<file path="src/rtl/vc_rr_scheduler.sv">
// rtl/vc_rr_scheduler.sv - round-robin scheduler moving TLP words from four input VC FIFOs to four destination FIFOs
module vc_rr_scheduler #(
  parameter int DATA_WIDTH = 10,
  parameter int CNT_WIDTH  = 8
) (
  input  logic                  clk,
  input  logic                  reset,
  input  logic                  enable,
  input  logic [3:0]            pause,
  input  logic [3:0]            fifo_empty,
  input  logic [DATA_WIDTH-1:0] data_in0,
  input  logic [DATA_WIDTH-1:0] data_in1,
  input  logic [DATA_WIDTH-1:0] data_in2,
  input  logic [DATA_WIDTH-1:0] data_in3,
  output logic [3:0]            pop,
  output logic [3:0]            push,
  output logic [DATA_WIDTH-1:0] data_out,
  output logic [1:0]            grant_id,
  output logic                  idle,
  output logic                  stall,
  output logic [CNT_WIDTH-1:0]  grant_cnt0,
  output logic [CNT_WIDTH-1:0]  grant_cnt1,
  output logic [CNT_WIDTH-1:0]  grant_cnt2,
  output logic [CNT_WIDTH-1:0]  grant_cnt3
);

  localparam logic [1:0] ST_OFF   = 2'd0;
  localparam logic [1:0] ST_RUN   = 2'd1;
  localparam logic [1:0] ST_STALL = 2'd2;

  localparam logic [CNT_WIDTH-1:0] CNT_MAX = {CNT_WIDTH{1'b1}};
  localparam logic [CNT_WIDTH-1:0] CNT_ONE = {{(CNT_WIDTH-1){1'b0}}, 1'b1};

  logic [1:0]            state_q, state_d;
  logic [1:0]            rr_ptr_q, rr_ptr_d;
  logic [3:0]            push_q, push_d;
  logic [DATA_WIDTH-1:0] data_out_q, data_out_d;
  logic [1:0]            grant_id_q, grant_id_d;
  logic [CNT_WIDTH-1:0]  cnt_q [4];
  logic [CNT_WIDTH-1:0]  cnt_d [4];

  logic [DATA_WIDTH-1:0] head [4];
  logic [1:0]            dest [4];
  logic [3:0]            ready;
  logic [3:0]            elig;
  logic                  gnt_valid;
  logic [1:0]            gnt_idx;
  logic [1:0]            idx;
  logic                  has_data;
  logic                  any_ready;

  assign head[0] = data_in0;
  assign head[1] = data_in1;
  assign head[2] = data_in2;
  assign head[3] = data_in3;

  // Per-input destination decode and eligibility; ready ignores state so STALL can see unpaused work
  always_comb begin
    for (int i = 0; i < 4; i++) begin
      dest[i]  = head[i][DATA_WIDTH-1 -: 2];
      ready[i] = !fifo_empty[i] && !pause[dest[i]];
      elig[i]  = ready[i] && (state_q == ST_RUN);
    end
    has_data  = (fifo_empty != 4'hF);
    any_ready = |ready;
  end

  // Round-robin search starting at rr_ptr; first eligible input wins and is popped this cycle
  always_comb begin
    gnt_valid = 1'b0;
    gnt_idx   = 2'd0;
    idx       = 2'd0;
    for (int k = 0; k < 4; k++) begin
      idx = rr_ptr_q + 2'(k);
      if (!gnt_valid && elig[idx]) begin
        gnt_valid = 1'b1;
        gnt_idx   = idx;
      end
    end
    pop = gnt_valid ? (4'b0001 << gnt_idx) : 4'b0000;
  end

  // Run/stall/off control; disabling wins over every other transition
  always_comb begin
    state_d = state_q;
    case (state_q)
      ST_OFF: begin
        if (enable) state_d = ST_RUN;
      end
      ST_RUN: begin
        if (!enable)                     state_d = ST_OFF;
        else if (has_data && !any_ready) state_d = ST_STALL;
      end
      ST_STALL: begin
        if (!enable)                     state_d = ST_OFF;
        else if (any_ready || !has_data) state_d = ST_RUN;
      end
      default: state_d = ST_OFF;
    endcase
  end

  // Next-cycle push of the granted word, pointer advance and saturating per-input counters
  always_comb begin
    push_d     = 4'b0000;
    data_out_d = data_out_q;
    grant_id_d = grant_id_q;
    rr_ptr_d   = rr_ptr_q;
    for (int i = 0; i < 4; i++) cnt_d[i] = cnt_q[i];
    if (gnt_valid) begin
      push_d     = 4'b0001 << dest[gnt_idx];
      data_out_d = head[gnt_idx];
      grant_id_d = gnt_idx;
      rr_ptr_d   = gnt_idx + 2'd1;
      if (cnt_q[gnt_idx] != CNT_MAX) cnt_d[gnt_idx] = cnt_q[gnt_idx] + CNT_ONE;
    end
  end

  // State registers; reset drops any in-flight word
  always_ff @(posedge clk or negedge reset) begin
    if (!reset) begin
      state_q    <= ST_OFF;
      rr_ptr_q   <= 2'd0;
      push_q     <= 4'b0000;
      data_out_q <= '0;
      grant_id_q <= 2'd0;
      for (int i = 0; i < 4; i++) cnt_q[i] <= '0;
    end else begin
      state_q    <= state_d;
      rr_ptr_q   <= rr_ptr_d;
      push_q     <= push_d;
      data_out_q <= data_out_d;
      grant_id_q <= grant_id_d;
      for (int i = 0; i < 4; i++) cnt_q[i] <= cnt_d[i];
    end
  end

  assign push       = push_q;
  assign data_out   = data_out_q;
  assign grant_id   = grant_id_q;
  assign stall      = (state_q == ST_STALL);
  assign idle       = (fifo_empty == 4'hF) && (push_q == 4'b0000);
  assign grant_cnt0 = cnt_q[0];
  assign grant_cnt1 = cnt_q[1];
  assign grant_cnt2 = cnt_q[2];
  assign grant_cnt3 = cnt_q[3];

endmodule

</file>
<file path="config.mk">
export PLATFORM = ihp-sg13g2
export DESIGN_NAME = vc_rr_scheduler
export DESIGN_NICKNAME = d
export VERILOG_FILES = /design/src/rtl/vc_rr_scheduler.sv
export SDC_FILE = /design/constraint.sdc
export NUM_CORES = 1
export LEC_CHECK = 0
export ABC_AREA = 0
export BUFFER_PORTS_ARGS = -buffer_cell sg13g2_buf_2
export CAP_MARGIN = 40
export CELL_PAD_IN_SITES_DETAIL_PLACEMENT = 0
export CELL_PAD_IN_SITES_GLOBAL_PLACEMENT = 2
export CORE_AREA = 22 22 148 151
export DETAILED_ROUTE_END_ITERATION = 10
export DIE_AREA = 0 0 170 173
export GPL_ROUTABILITY_DRIVEN = 1
export GPL_TIMING_DRIVEN = 0
export HOLD_SLACK_MARGIN = 0.15
export PLACE_DENSITY_LB_ADDON = 0.1
export SLEW_MARGIN = 20
export SYNTH_ARGS = -nofsm -noshare
export SYNTH_HDL_FRONTEND = slang
export SYNTH_SLANG_ARGS = --single-unit
</file>
<file path="constraint.sdc">
create_clock -name clk -period 3.68 [get_ports clk]
set_clock_uncertainty 0.2 [all_clocks]
set_input_delay 0.184 -clock clk [delete_from_list [all_inputs] [get_ports clk]]
set_output_delay 0.184 -clock clk [all_outputs]
set_load 0.1 [all_outputs]
</file>
# Word-level counts from Yosys, hierarchy flattened
# Index checks and enable logic that the tools add are counted.
[word_totals] regBits=52 in_bits=51 out_inout_bits=54 wordCells=112
[classes] add_sub_neg=5 order_cmp=10 eq_ne=8 shifts=2 mux=44 n_bitwise=1 reduce_logical=33
[ops] cell="32-bit bitwise mux" n=1
[ops] cell="2-bit by 3-bit < comparator with 1-bit output (second input constant)" n=8
[ops] cell="8-bit 2-to-1 mux" n=3
[ops] cell="2-bit 2-to-1 mux" n=11
[ops] cell="10-bit binary-select mux with 2-bit select" n=1
[ops] cell="10-bit 2-to-1 mux" n=2
[ops] cell="1-bit binary-select mux with 2-bit select" n=8
[ops] cell="8-bit binary-select mux with 2-bit select" n=1
[ops] cell="8-bit demux with 2-bit select" n=1
[ops] cell="1-bit logical AND" n=14
[ops] cell="1-bit zero test" n=13
[ops] cell="1-bit 2-to-1 mux" n=12
[ops] cell="8-bit by 1-bit adder with 8-bit output (second input constant)" n=1
[ops] cell="4-bit 2-to-1 mux" n=2
[ops] cell="8-bit inequality test (second input constant)" n=1
[ops] cell="1-bit by 2-bit << shifter with 4-bit output (first input constant)" n=2
[ops] cell="3-bit by 2-bit inequality test with 1-bit output (second input constant)" n=2
[ops] cell="2-bit one-hot mux with 3 select lines" n=1
[ops] cell="2-bit by 1-bit adder with 2-bit output (second input constant)" n=2
[ops] cell="2-bit adder (second input constant)" n=2
[ops] cell="2-bit binary-select mux with 2-bit select" n=1
[ops] cell="4-bit == test (second input constant)" n=1
[ops] cell="4-bit zero test" n=1
[ops] cell="4-bit inequality test (second input constant)" n=1
[ops] cell="other kinds (11)" n=11

# Logic depth before layout (Yosys ltp)
# Gate-level depths: netlist of run 1.
[depth] ltp_word=23 ltp_mapped=12 ltp_nobuf=10

# Worst setup path before layout of run 1
# No wires, ideal clock.
[synth_path] path_type="input to register" startpoint="in data_in3[8]" endpoint="reg cnt_q (netlist bit grant_cnt3[5])" setup_time_ns=0.121 arrival_ns=2.227 required_ns=3.359 setup_slack_ns=1.132 path_stages=11 n_path_buf=2 cell_sequence="mux2_1 > nor3_1 > or2_1 > a21o_1 > nand4_1 > buf_2 > buf_2 > nor2_1 > nand2_1 > or3_1 > a21o_1"
[synth_via] elab_chain_cells=23 elab_cells_between_ends=40 cone_classes="1 x add/sub; 2 x order compare; 1 x eq/ne; 24 x mux; 1 x bitwise; 11 x reduce/logical"
[synth_rtl] item="from (decl)" line_no="14" text="input logic [DATA_WIDTH-1:0] data_in3,"
[synth_rtl] item="1-bit binary-select mux with 2-bit select *" line_no="61" text="ready[i] = !fifo_empty[i] && !pause[dest[i]];"
[synth_rtl] item="1-bit 2-to-1 mux (not written as such) *" line_no="61"
[synth_rtl] item="1-bit zero test *" line_no="61"
[synth_rtl] item="1-bit logical AND *" line_no="61"
[synth_rtl] item="1-bit logical AND *" line_no="62" text="elig[i] = ready[i] && (state_q == ST_RUN);"
[synth_rtl] item="1-bit binary-select mux with 2-bit select" line_no="75" text="if (!gnt_valid && elig[idx]) begin"
[synth_rtl] item="1-bit 2-to-1 mux (not written as such)" line_no="75"
[synth_rtl] item="1-bit 2-to-1 mux" line_no="75"
[synth_rtl] item="(+7 left out)"
[synth_rtl] item="1-bit logical AND" line_no="75"
[synth_rtl] item="2-bit 2-to-1 mux" line_no="75"
[synth_rtl] item="2-bit inverter with 3-bit output (not written as such)" line_no="114" text="if (cnt_q[gnt_idx] != CNT_MAX) cnt_d[gnt_idx] = cnt_q[gnt_idx] + CNT_ONE;"
[synth_rtl] item="8-bit binary-select mux with 2-bit select (tied with other cells)" line_no="114"
[synth_rtl] item="8-bit 2-to-1 mux (not written as such) / 1-bit logical AND (equally long branches)" line_no="114"
[synth_rtl] item="8-bit 2-to-1 mux (not written as such)" line_no="114"
[synth_rtl] item="8-bit by 1-bit adder with 8-bit output (tied with other cells)" line_no="114"
[synth_rtl] item="32-bit bitwise mux / 2-bit AND reduction (equally long branches)"
[synth_rtl] item="to (decl)" line_no="39" text="logic [CNT_WIDTH-1:0] cnt_q [4];"
# Mark *: on every way between the ends. The rest lies on a longest branch, timed or not. The select of a mux whose other input is x is not followed.
# A chain may end at the register's enable or synchronous reset.

# Worst setup path in the final report of run 1
[layout_path] startpoint="in data_in1[8]" endpoint="reg data_out_q[5] (netlist: data_out[5])"
[layout_via] elab_chain_cells=21 elab_cells_between_ends=31 cone_classes="21 x mux; 1 x bitwise; 9 x reduce/logical"
[layout_rtl] item="from (decl)" line_no="12" text="input logic [DATA_WIDTH-1:0] data_in1,"
[layout_rtl] item="1-bit binary-select mux with 2-bit select *" line_no="61"
[layout_rtl] item="1-bit 2-to-1 mux (not written as such) *" line_no="61"
[layout_rtl] item="1-bit zero test *" line_no="61"
[layout_rtl] item="1-bit logical AND *" line_no="61"
[layout_rtl] item="1-bit logical AND *" line_no="62"
[layout_rtl] item="1-bit binary-select mux with 2-bit select" line_no="75"
[layout_rtl] item="1-bit 2-to-1 mux (not written as such)" line_no="75"
[layout_rtl] item="1-bit 2-to-1 mux" line_no="75"
[layout_rtl] item="(+4 left out)"
[layout_rtl] item="1-bit logical AND" line_no="75"
[layout_rtl] item="1-bit 2-to-1 mux" line_no="75"
[layout_rtl] item="1-bit zero test" line_no="75"
[layout_rtl] item="1-bit logical AND" line_no="75"
[layout_rtl] item="2-bit 2-to-1 mux" line_no="75"
[layout_rtl] item="2-bit inverter with 3-bit output (not written as such)" line_no="111" text="data_out_d = head[gnt_idx];"
[layout_rtl] item="10-bit binary-select mux with 2-bit select" line_no="111"
[layout_rtl] item="10-bit 2-to-1 mux (not written as such) (2 in a row)" line_no="111"
[layout_rtl] item="to (signal assigned)" line_no="131" text="data_out_q <= data_out_d;"
[layout_rtl] item="to (decl)" line_no="37" text="logic [DATA_WIDTH-1:0] data_out_q, data_out_d;"
# Marked as above.

==> metrics.md, run 1 <==
| Metric | Value |
|---|---|
| Max Fclk | about 290 MHz |
| Number of antenna violations at the first check in global routing | 0 |
| Num CTS Buffers | 9 |
| ANT cells | 0 |
| CP max-delay cell | dlygate4sd3_1 |
| Req. time, crit path | approximately 3.6 ns |
| Clock-pin slew on the worst setup and hold paths | approximately 0.050 ns |
| # Max-Cap Violations | 0 |
| Final GP Congestion | around 0.55 |
| DRC viols | 0 |
| Critical path data arrival time | approximately 3.4 ns |
| Worst skew pair latency | around 0.23 ns |
| Outcome | finished, final reports clean |
| RSZ-0062 raised after global routing | false |
| CP peak stage delay | between 0.3 and 0.4 ns |
| Synth Instances | around 260 |
| Clock Tree Buf Depth | 2 |
| Ordered cell list for the critical path | dlygate4sd3_1, buf_2, mux4_1, nor2_1, a21o_1, nand4_1, buf_2, buf_1, buf_2, buf_2, buf_1, buf_1, mux4_1, dlygate4sd3_1, mux2_1, dlygate4sd3_1 |
| Max Slew Vio Count | 0 |
| Initial core utilization | around a third |
| Final Critical Period | approximately 3.5 ns |
| Vias in the first global route | a little under 3000 |
| Placed instance area | roughly 0.0065 sq mm |
| Crit path top cell by count | buf_2 |
| Power share of the sequential group | between 40% and 50% |
| Routed WL per cell | ~32 um |
| CTS tree | done |
| Worst-margin pin slew | just under 0.4 ns |
| Clock power share | between 8 and 9% |
| Area delta synth->final | 39.89% |
| Worst Path Buf+Inv | 10 |
| Metal3 WL post-DR | just under 7 mm |
| Setup tns final | 0 ns |
| Router iterations before antenna repair | 4 |
| Post-CTS Setup Inserts | 0 |
| CP top delay family | buffers and inverters |
| Die W | ~170 um |
| Dpl cells | 381 |
| Mapped cell area | ~0.0054 sq mm |
| Synth unique cells | 29 |
| Final instance area | roughly 0.0075 sq mm |
| Crit Path Max Fanout | 8 |
| Period utilization | 95.01% |
| Gr usage total | roughly 6.5% |
| Metal2 wire length | roughly 7.2 mm |
| Fillers | 936 |
| Power share of the combinational group | between 50% and 60% |
| Hold crit path type | reg -> reg |
| Die H | about 170 um |
| P_int | between 1500 and 2000 uW |
| Root buf cell | buf_4 |
| H-tree depth | 3 |
| Worst vdd ir | between 2 and 3 mV |
| Via-to-Cell Ratio | around 5.9 |
| Gr ovfl total | 0 |
| Crit Path Class | in -> reg |
| Max-fanout violation count | 0 |
| Static Leak | around 0.56 uW |
| Syn_nets | between 300 and 400 |
| Power density cells | between 300 and 400 mW/mm^2 |
| Clock sink total | 52 |
| Startpoint Class | input port |
| Syn Area/Cell | around 21 sq um |
| First-pass GRT wire length | approximately 22 mm |
| Share of the yosys chip area belonging to registers | 47.26% |
| Die ar. | just under 0.03 sq mm |
| Fin cells | 450 |
| IO buf count | 104 |
| #FFs+latches synth | 52 |
| TAP cells | 0 |
| Rel. slew slack | 84.63% |
| Core Area | between 0.015 and 0.02 sq mm |
| Vias | around 2600 |
| DP HPWL | about 11 mm |
| Finished Core Util | around half |
| Highest routing layer actually used | Metal4 |
| Yosys Warn Count | 1 |
| Final hold vios | 0 |
| Antenna viol nets, final | 0 |
| Worst setup EP type | flip-flop |
| Final hold slack | about 0.14 ns |
| Final wirelength | ~14 mm |
| Endpoints failing setup | 0 |
| Switching pwr | between 1000 and 1500 uW |
| Switching Share | 40.30% |
| Drt initial violations | 76 |
| Wire length on Metal4 | approximately 100 um |
| Row count | 33 |
| Largest net degree at the start of global routing | 9 |
| Ports | around 110 |
| Nets@finish | about 500 |
| Share of layout cells above drive strength 1 | approximately 28% |
-- state kept, by name, indices dropped and copies added, names as in the netlist --
register,count
data_out,10
state_q,2
rr_ptr_q,2
grant_cnt1,8
grant_cnt3,8
grant_cnt0,8
grant_cnt2,8
grant_id,2
push,4
-- placed cells by master, fill, tap and decap left out, drive strengths merged, types with 5 or more instances in the layout --
cell type    count
nand2b           5
mux4            20
nor3            12
nand4            9
dfrbpq          52
o21ai           21
nor2             6
dlygate4sd3     56
nor2b            8
mux2            38
buf            146
nand3           10
nand2            7
a21o             6
inv             26
-- power by group through the flow --
stage | sequential, uW | clock [uW] | combinational (uW)
floorplan | 1640 | 0 | 344
finish | 1080 | 218 | 1320
detailed placement | 1090 | 0 | 1160
global route | 1090 | 245 | 1380
global placement | 1090 | 0 | 1140
CTS | 1080 | 225 | 1330
-- synthesized netlist by cell type --
library cell,count,area share (%)
and3_1,4,0.94
a21o_1,6,1.4
buf_1,7,0.94
xnor2_1,4,1.1
a221oi_1,1,0.27
nor4_1,2,0.40
nand2_1,7,0.94
nor3_2,3,0.91
and4_1,1,0.27
o21ai_1,21,3.5
mux2_1,38,13
and2_1,4,0.67
mux4_1,20,14
a22oi_1,2,0.40
or4_1,1,0.27
buf_8,1,0.44
buf_4,3,0.81
nor2b_1,8,1.3
a21oi_1,3,0.50
nand2b_1,5,0.84
nor3_1,9,1.5
or3_1,4,0.94
nand3_1,10,1.7
nand4_1,9,1.8
buf_2,3,0.50
or2_1,2,0.34
nor2_1,6,0.81
dfrbpq_1,52,47
inv_1,22,2.2
-- cells by family after synthesis --
group / share of synthesized area (%)
flip-flops: 47.26
buffers and inverters: 4.914
multiplexers: 26.93
AND/OR/NAND/NOR: 13.70
XOR/XNOR: 1.077
AO/OA/AOI/OAI: 6.125
-- routing by layer --
layer / up-vias / track usage [%]
Metal1: 1390 / -
Metal2: 1235 / 15.42
Metal3: 21 / 11.12
Metal4: 0 / 0
Metal5: - / 0
-- worst paths after layout --
check	cells after the start	slack (ns)	startpoint	endpoint
setup / recovery	16	0.18	data_in1[8]	data_out[5]$_DFFE_PN0P_
hold reg to reg	1	0.14	grant_cnt2[1]$_DFFE_PN0P_	grant_cnt2[1]$_DFFE_PN0P_
min in group asynchronous	3	0.23	reset	grant_cnt1[5]$_DFFE_PN0P_
max in group asynchronous	4	2.70	reset	grant_cnt2[4]$_DFFE_PN0P_
hold / removal	1	0.14	grant_cnt2[1]$_DFFE_PN0P_	grant_cnt2[1]$_DFFE_PN0P_
setup reg to reg	14	0.35	rr_ptr_q[1]$_DFFE_PN0P_	data_out[5]$_DFFE_PN0P_
-- per-stage QoR --
stage,setup slack [ns],total power [uW]
6_report,0.1835,2614
3_3_place_gp,1.157,2235
4_1_cts,0.07845,2630
2_1_floorplan,1.132,1981
3_5_place_dp,0.6643,2249
5_1_grt,0.03375,2723
-- repair_timing --
| item | in CTS | in global routing |
|---|---|---|
| setup endpoints to repair | 0 | 1 |
| hold buffers | 56 | 0 |
| hold endpoints to repair | 34 | 0 |
| gates resized for setup | 0 | 1 |
-- cell type report --
class / instances / area [sq um] / area share (%)
Clock buffer: 9 / 130.6 / 1.732
Sequential cell: 52 / 2547 / 33.78
Multi-Input combinational cell: 170 / 2578 / 34.19
Clock inverter: 4 / 21.77 / 0.2887
Buffer: 14 / 145.2 / 1.925
Timing Repair Buffer: 179 / 1998 / 26.49
Inverter: 22 / 119.8 / 1.588
Note: power is estimated with default switching activity, not from simulation.
==> run 2, diff against run 1 <==
- CTS_BUF_LIST: unset -> sg13g2_buf_2
==> run 2 against run 1 <==
Non-clock buffer count fell by 8. Flip-flop and latch count did not move. Critical path depth grew 1. Clock-buffer cell count unchanged. Design area shrank 2.4%. Sequential power barely moved. Total power fell by 3.8%. Sequential share of layout area grew 0.82 points. Maximum frequency is 0.31% lower. Die area did not move. Final cell count down 1.8%.
==> metrics.md, run 2 (synthesized netlist as in run 1, its figures left out) <==
| Metric | Value |
|---|---|
| Outcome | finished, final reports clean (unchanged) |
| Row count | 33 (unchanged) |
| Placed instance area | 0.006472 sq mm (unchanged) |
| Antenna viol nets, final | 0 (unchanged) |
| Ports | 105 (unchanged) |
| Ordered cell list for the critical path | dlygate4sd3_1, buf_2, inv_1, nor3_1, or2_1, a21o_1, nand4_1, buf_2, buf_1, buf_2, buf_2, buf_1, buf_1, mux4_1, dlygate4sd3_1, mux2_1, dlygate4sd3_1 (was dlygate4sd3_1, buf_2, mux4_1, nor2_1, a21o_1, nand4_1, buf_2, buf_1, buf_2, buf_2, buf_1, buf_1, mux4_1, dlygate4sd3_1, mux2_1, dlygate4sd3_1) |
| Router iterations before antenna repair | 4 (unchanged) |
| Post-CTS Setup Inserts | 0 (unchanged) |
| Levels on crit path | 17 (was 16) |
| H-tree depth | 3 (unchanged) |
| Max-fanout violation count | 0 (unchanged) |
| Final hold vios | 0 (unchanged) |
| First-pass GRT wire length | 21.51 mm (was 21.60 mm) |
| TAP cells | 0 (unchanged) |
| Vias in the first global route | 2958 (was 2985) |
| Power density cells | 341.7 mW/mm^2 (was 346.6 mW/mm^2) |
| Hold crit path type | reg -> reg (unchanged) |
| Number of antenna violations at the first check in global routing | 0 (unchanged) |
| Vias | 2595 (was 2646) |
| Reg area | 0.002547 sq mm (unchanged) |
| Crit Path Max Fanout | 8 (unchanged) |
| Switching Share | 41.44% (was 40.30%) |
| Critical path data arrival time | 3.46 ns (was 3.41 ns) |
| Clock-pin slew on the worst setup and hold paths | 0.08 ns (was 0.05 ns) |
| Worst Path Buf+Inv | 11 (was 10) |
| CP max-delay cell | dlygate4sd3_1 (unchanged) |
| Share of layout cells above drive strength 1 | 28.05% (was 27.56%) |
| Fillers | 947 (was 936) |
| DP HPWL | 11.04 mm (unchanged) |
| Max reg flops | 10 (unchanged) |
| Worst skew pair latency | 0.27 ns (was 0.23 ns) |
| Setup tns final | 0 ns (unchanged) |
| Final instance area | 0.007361 sq mm (was 0.007541 sq mm) |
| Clock sink total | 52 (unchanged) |
| Clock Tree Buf Depth | 2 (unchanged) |
| Worst setup EP type | flip-flop (unchanged) |
| RSZ-0062 raised after global routing | false (unchanged) |
| Switching pwr | 1042 uW (was 1053 uW) |
| Rel. slew slack | 85.05% (was 84.63%) |
| Final wirelength | 14.21 mm (was 14.25 mm) |
| Period utilization | 95.31% (was 95.01%) |
| Multi-input logic area | 0.002578 sq mm (unchanged) |
| Power share of the sequential group | 42.6% (was 41.2%) |
| CP peak stage delay | 0.40 ns (was 0.39 ns) |
| ANT cells | 0 (unchanged) |
| Num CTS Buffers | 9 (unchanged) |
| Final GP Congestion | 0.5471 (unchanged) |
| Routed WL per cell | 32.14 um (was 31.68 um) |
| Crit path top cell by count | buf_2 (unchanged) |
| Initial core utilization | 34.36% (unchanged) |
| Crit Path Class | in -> reg (unchanged) |
| Endpoints failing setup | 0 (unchanged) |
| Largest net degree at the start of global routing | 9 (unchanged) |
| Req. time, crit path | 3.63 ns (was 3.59 ns) |
| Core Area | 0.01569 sq mm (unchanged) |
| Root buf cell | buf_2 (was buf_4) |
| Static Leak | 0.5651 uW (was 0.5590 uW) |
| Die W | 170 um (unchanged) |
| Fin worst setup slack | 0.1725 ns (was 0.1835 ns) |
| Clock power share | 6.9% (was 8.3%) |
| Area delta synth->final | 36.55% (was 39.89%) |
| Gr ovfl total | 0 (unchanged) |
| Place WS | 0.6643 ns (unchanged) |
| Via-to-Cell Ratio | 5.871 (was 5.880) |
| Startpoint Class | input port (unchanged) |
| # Max-Cap Violations | 0 (unchanged) |
| Commonest non-fill, non-tap cell in the layout | buf_2 (unchanged) |
| Depth of the worst register-to-register path | 14 (unchanged) |
| IO buf count | 104 (unchanged) |
| Power share of the combinational group | 50.5% (about the same) |
| DRC viols | 0 (unchanged) |
| Die ar. | 0.02941 sq mm (unchanged) |
| Final Critical Period | 3.507 ns (was 3.497 ns) |
| CP top delay family | buffers and inverters (unchanged) |
| Die H | 173 um (unchanged) |
| Nets@finish | 491 (was 499) |
| Gr usage total | 6.503% (was 6.529%) |
| CTS tree | done (unchanged) |
| Max Slew Vio Count | 0 (unchanged) |
| Hold path depth | 1 (unchanged) |
| Pwr Total | 2515 uW (was 2614 uW) |
| Most frequent cells in the layout | buf_2, dfrbpq_1, dlygate4sd3_1 (was buf_2, dlygate4sd3_1, dfrbpq_1) |
| Drt initial violations | 58 (was 76) |
| Worst-margin pin slew | 0.3748 ns (was 0.3854 ns) |
| Max Fclk | 285.1 MHz (was 286.0 MHz) |
| P_int | 1472 uW (was 1560 uW) |
| Worst vdd ir | 2.764 mV (was 2.921 mV) |
run 2: changes by cell type in the layout (fill, tap and decap cells not counted), sizes merged:
cell / previous run / this run
dlygate4sd3: 56 / 48
run 2: power groups by stage:
stage	Combinational [uW]	Clock (uW)	Sequential, uW
floorplan	344	0	1640
global placement	1140	0	1090
detailed placement	1160	0	1090
CTS	1280	179	1070
global route	1330	200	1090
finish	1270	173	1070
run 2: final timing paths:
path                                           start                         to  slack [ns]
max in group asynchronous                      reset  grant_cnt2[4]$_DFFE_PN0P_        2.74
min in group asynchronous                      reset  grant_cnt1[5]$_DFFE_PN0P_        0.19
hold / removal             grant_cnt2[3]$_DFFE_PN0P_  grant_cnt2[3]$_DFFE_PN0P_        0.14
hold reg to reg            grant_cnt2[3]$_DFFE_PN0P_  grant_cnt2[3]$_DFFE_PN0P_        0.14
setup / recovery                         data_in3[9]    data_out[5]$_DFFE_PN0P_        0.17
setup reg to reg             rr_ptr_q[1]$_DFFE_PN0P_    data_out[5]$_DFFE_PN0P_        0.33
run 2: repair_timing:
action                                  4_1_cts  5_1_grt
resized for setup                             0        1
endpoints found under the setup margin        0        1
endpoints found under the hold margin        26        0
hold buffers                                 48        0
run 2: final cells by class:
cell class	instances	area share (%)
clock buffers	9	1.109
flip-flops and latches	52	34.61
multi-input cells	170	35.03
inverters	22	1.627
repair buffers	171	25.36
clock inverters	4	0.2958
plain buffers	14	1.972
run 2: metrics by stage:
stage / instances / utilization [%] / hold WS, ns
after floorplan: 258 / - / 0.07142
after global placement: 362 / 40.38 / 0.08918
final: 442 / 46.92 / 0.1443
after detailed placement: 381 / 41.26 / 0.08952
after CTS: 442 / 46.91 / 0.1505
after global routing: 442 / 46.92 / 0.1617
run 2: per-layer routing:
layer / part of all wire, % / wire (um) / vias to the layer above / global-route usage, %
Metal5: 0 / 0 / - / 0
Metal4: 0.59 / 84 / 0 / 0
Metal3: 48 / 6828 / 21 / 11.01
Metal2: 51 / 7295 / 1203 / 15.43
Metal1: - / - / 1371 / -
==> run 3, diff against run 2 <==
- MAX_ROUTING_LAYER: unset -> Metal4
==> run 3 against run 2 <==
Maximum frequency is essentially flat. First-iteration DRC count grew 17%. Clock-buffer cell count is the same. Design area is the same. Flip-flop and latch count is the same. Sequential share of layout area is the same. Setup slack gained 0.0023 ns. Core utilization is the same. Largest power group unchanged.
==> metrics.md, run 3 (synthesized netlist as in run 1, its figures left out) <==
| Metric | Value |
|---|---|
| Crit Path Class | in -> reg (unchanged) |
| Clock-pin slew on the worst setup and hold paths | 0.09 ns (was 0.08 ns) |
| Reg-to-Reg Start | rr_ptr_q[1]$_DFFE_PN0P_ (unchanged) |
| Post-CTS Setup Inserts | 0 (unchanged) |
| Vias | 2602 (was 2595) |
| H-tree depth | 3 (unchanged) |
| Area delta synth->final | 36.55% (unchanged) |
| Final hold slack | 0.1455 ns (was 0.1443 ns) |
| CTS tree | done (unchanged) |
| Levels on crit path | 17 (unchanged) |
| Hold crit path type | reg -> reg (unchanged) |
| Worst vdd ir | 2.766 mV (was 2.764 mV) |
| Max Slew Vio Count | 0 (unchanged) |
| Endpoints failing setup | 0 (unchanged) |
| IO buf count | 104 (unchanged) |
| Fin worst setup slack | 0.1749 ns (was 0.1725 ns) |
| Startpoint Class | input port (unchanged) |
| TAP cells | 0 (unchanged) |
| Req. time, crit path | 3.64 ns (was 3.63 ns) |
| Nets@finish | 491 (unchanged) |
| DP HPWL | 11.04 mm (unchanged) |
| Power density cells | 342.0 mW/mm^2 (was 341.7 mW/mm^2) |
| Die H | 173 um (unchanged) |
| Ordered cell list for the critical path | dlygate4sd3_1, buf_2, inv_1, nor3_1, or2_1, a21o_1, nand4_1, buf_2, buf_1, buf_2, buf_2, buf_1, buf_1, mux4_1, dlygate4sd3_1, mux2_1, dlygate4sd3_1 (unchanged) |
| Worst Setup EP | data_out[5]$_DFFE_PN0P_ (unchanged) |
| CP peak stage delay | 0.40 ns (about the same) |
| # Max-Cap Violations | 0 (unchanged) |
| Gr usage total | 9.000% (was 6.503%) |
| Num CTS Buffers | 9 (unchanged) |
| Row count | 33 (unchanged) |
| Critical path data arrival time | 3.46 ns (about the same) |
| Clock Tree Buf Depth | 2 (unchanged) |
| Final GP Congestion | 0.6823 (was 0.5471) |
| Finished Core Util | 46.92% (unchanged) |
| Rel. slew slack | 85.25% (was 85.05%) |
| Worst Path Buf+Inv | 11 (unchanged) |
| Reg area | 0.002547 sq mm (unchanged) |
| Largest net degree at the start of global routing | 9 (unchanged) |
| Initial core utilization | 34.36% (unchanged) |
| Outcome | finished, final reports clean (unchanged) |
| Routed WL per cell | 32.07 um (was 32.14 um) |
| Router iterations before antenna repair | 4 (unchanged) |
| Core Area | 0.01569 sq mm (unchanged) |
| Final hold vios | 0 (unchanged) |
| Share of layout cells above drive strength 1 | 28.05% (unchanged) |
| Root buf cell | buf_2 (unchanged) |
| Fillers | 947 (unchanged) |
| Worst setup EP type | flip-flop (unchanged) |
| DRC viols | 0 (unchanged) |
| Setup tns final | 0 ns (unchanged) |
| Vias in the first global route | 2975 (was 2958) |
| Max reg flops | 10 (unchanged) |
| CP top delay family | buffers and inverters (unchanged) |
| Multi-input logic area | 0.002578 sq mm (unchanged) |
| Final Critical Period | 3.505 ns (was 3.507 ns) |
| Max-fanout violation count | 0 (unchanged) |
| Drt initial violations | 68 (was 58) |
| Max Fclk | 285.3 MHz (was 285.1 MHz) |
| Number of antenna violations at the first check in global routing | 0 (unchanged) |
| Crit Path Max Fanout | 8 (unchanged) |
| CP max-delay cell | dlygate4sd3_1 (unchanged) |
| Commonest non-fill, non-tap cell in the layout | buf_2 (unchanged) |
| Period utilization | 95.25% (was 95.31%) |
| Crit path top cell by count | buf_2 (unchanged) |
| Flop2flop setup slack | 0.33 ns (about the same) |
| Most frequent cells in the layout | buf_2, dfrbpq_1, dlygate4sd3_1 (unchanged) |
| Die W | 170 um (unchanged) |
| FF-to-FF End | data_out[5]$_DFFE_PN0P_ (unchanged) |
| Worst-margin pin slew | 0.3697 ns (was 0.3748 ns) |
| Place WS | 0.6643 ns (unchanged) |
| ANT cells | 0 (unchanged) |
| Hold path depth | 1 (unchanged) |
| Via-to-Cell Ratio | 5.887 (was 5.871) |
| Die ar. | 0.02941 sq mm (unchanged) |
| Final wirelength | 14.18 mm (was 14.21 mm) |
| Antenna viol nets, final | 0 (unchanged) |
| Ports | 105 (unchanged) |
| Static Leak | 0.5651 uW (unchanged) |
| Gr ovfl total | 0 (unchanged) |
| Critical Path Source | data_in3[9] (unchanged) |
| RSZ-0062 raised after global routing | false (unchanged) |
| First-pass GRT wire length | 21.59 mm (was 21.51 mm) |
| Worst skew pair latency | 0.27 ns (about the same) |
| Depth of the worst register-to-register path | 14 (unchanged) |
| Clock sink total | 52 (unchanged) |
run 3: cell counts in the layout (fill, tap and decap cells not counted):
Identical to the previous run, type by type.
run 3: per-stage QoR:
step	instances	total power (uW)	instance area [sq um]
floorplan	258	1981	5391
global placement	362	2235	6334
detailed placement	381	2249	6472
CTS	442	2533	7359
global route	442	2624	7361
finish	442	2517	7361
run 3: layout make-up:
cell class | instances | area share [%]
Sequential cell | 52 | 34.61
Clock inverter | 4 | 0.2958
Buffer | 14 | 1.972
Timing Repair Buffer | 171 | 25.36
Multi-Input combinational cell | 170 | 35.03
Clock buffer | 9 | 1.109
Inverter | 22 | 1.627
run 3: timing repair:
| action | 4_1_cts | 5_1_grt |
|---|---|---|
| endpoints found under the hold margin | 26 | 0 |
| resized for setup | 0 | 1 |
| hold buffers | 48 | 0 |
| setup endpoints to repair | 0 | 1 |
run 3: worst min-delay path by stage:
stage / startpoint / end / slack [ns]
2_1_floorplan: enable / state_q[1]$_DFFE_PN0P_ / 0.07
3_3_place_gp: grant_id[1]$_DFFE_PN0P_ / grant_id[1]$_DFFE_PN0P_ / 0.09
3_5_place_dp: grant_cnt0[7]$_DFFE_PN0P_ / grant_cnt0[7]$_DFFE_PN0P_ / 0.09
4_1_cts: grant_cnt2[3]$_DFFE_PN0P_ / grant_cnt2[3]$_DFFE_PN0P_ / 0.15
5_1_grt: grant_cnt0[1]$_DFFE_PN0P_ / grant_cnt0[1]$_DFFE_PN0P_ / 0.16
6_report: grant_cnt2[3]$_DFFE_PN0P_ / grant_cnt2[3]$_DFFE_PN0P_ / 0.15
run 3: metal layers:
metal | track usage [%] | part of all wire (%) | routed length, um | vias up
Metal5 | - | 0 | 0 | -
Metal3 | 10.98 | 48 | 6796 | 27
Metal2 | 15.49 | 51 | 7250 | 1205
Metal4 | 0 | 0.92 | 130 | 0
Metal1 | - | - | - | 1370
run 3: where the power goes:
| group | internal (uW) | switching [uW] |
|---|---|---|
| Sequential | 993 | 78.5 |
| Combinational | 427 | 844 |
| Clock | 52.1 | 122 |
| Total | 1470 | 1040 |
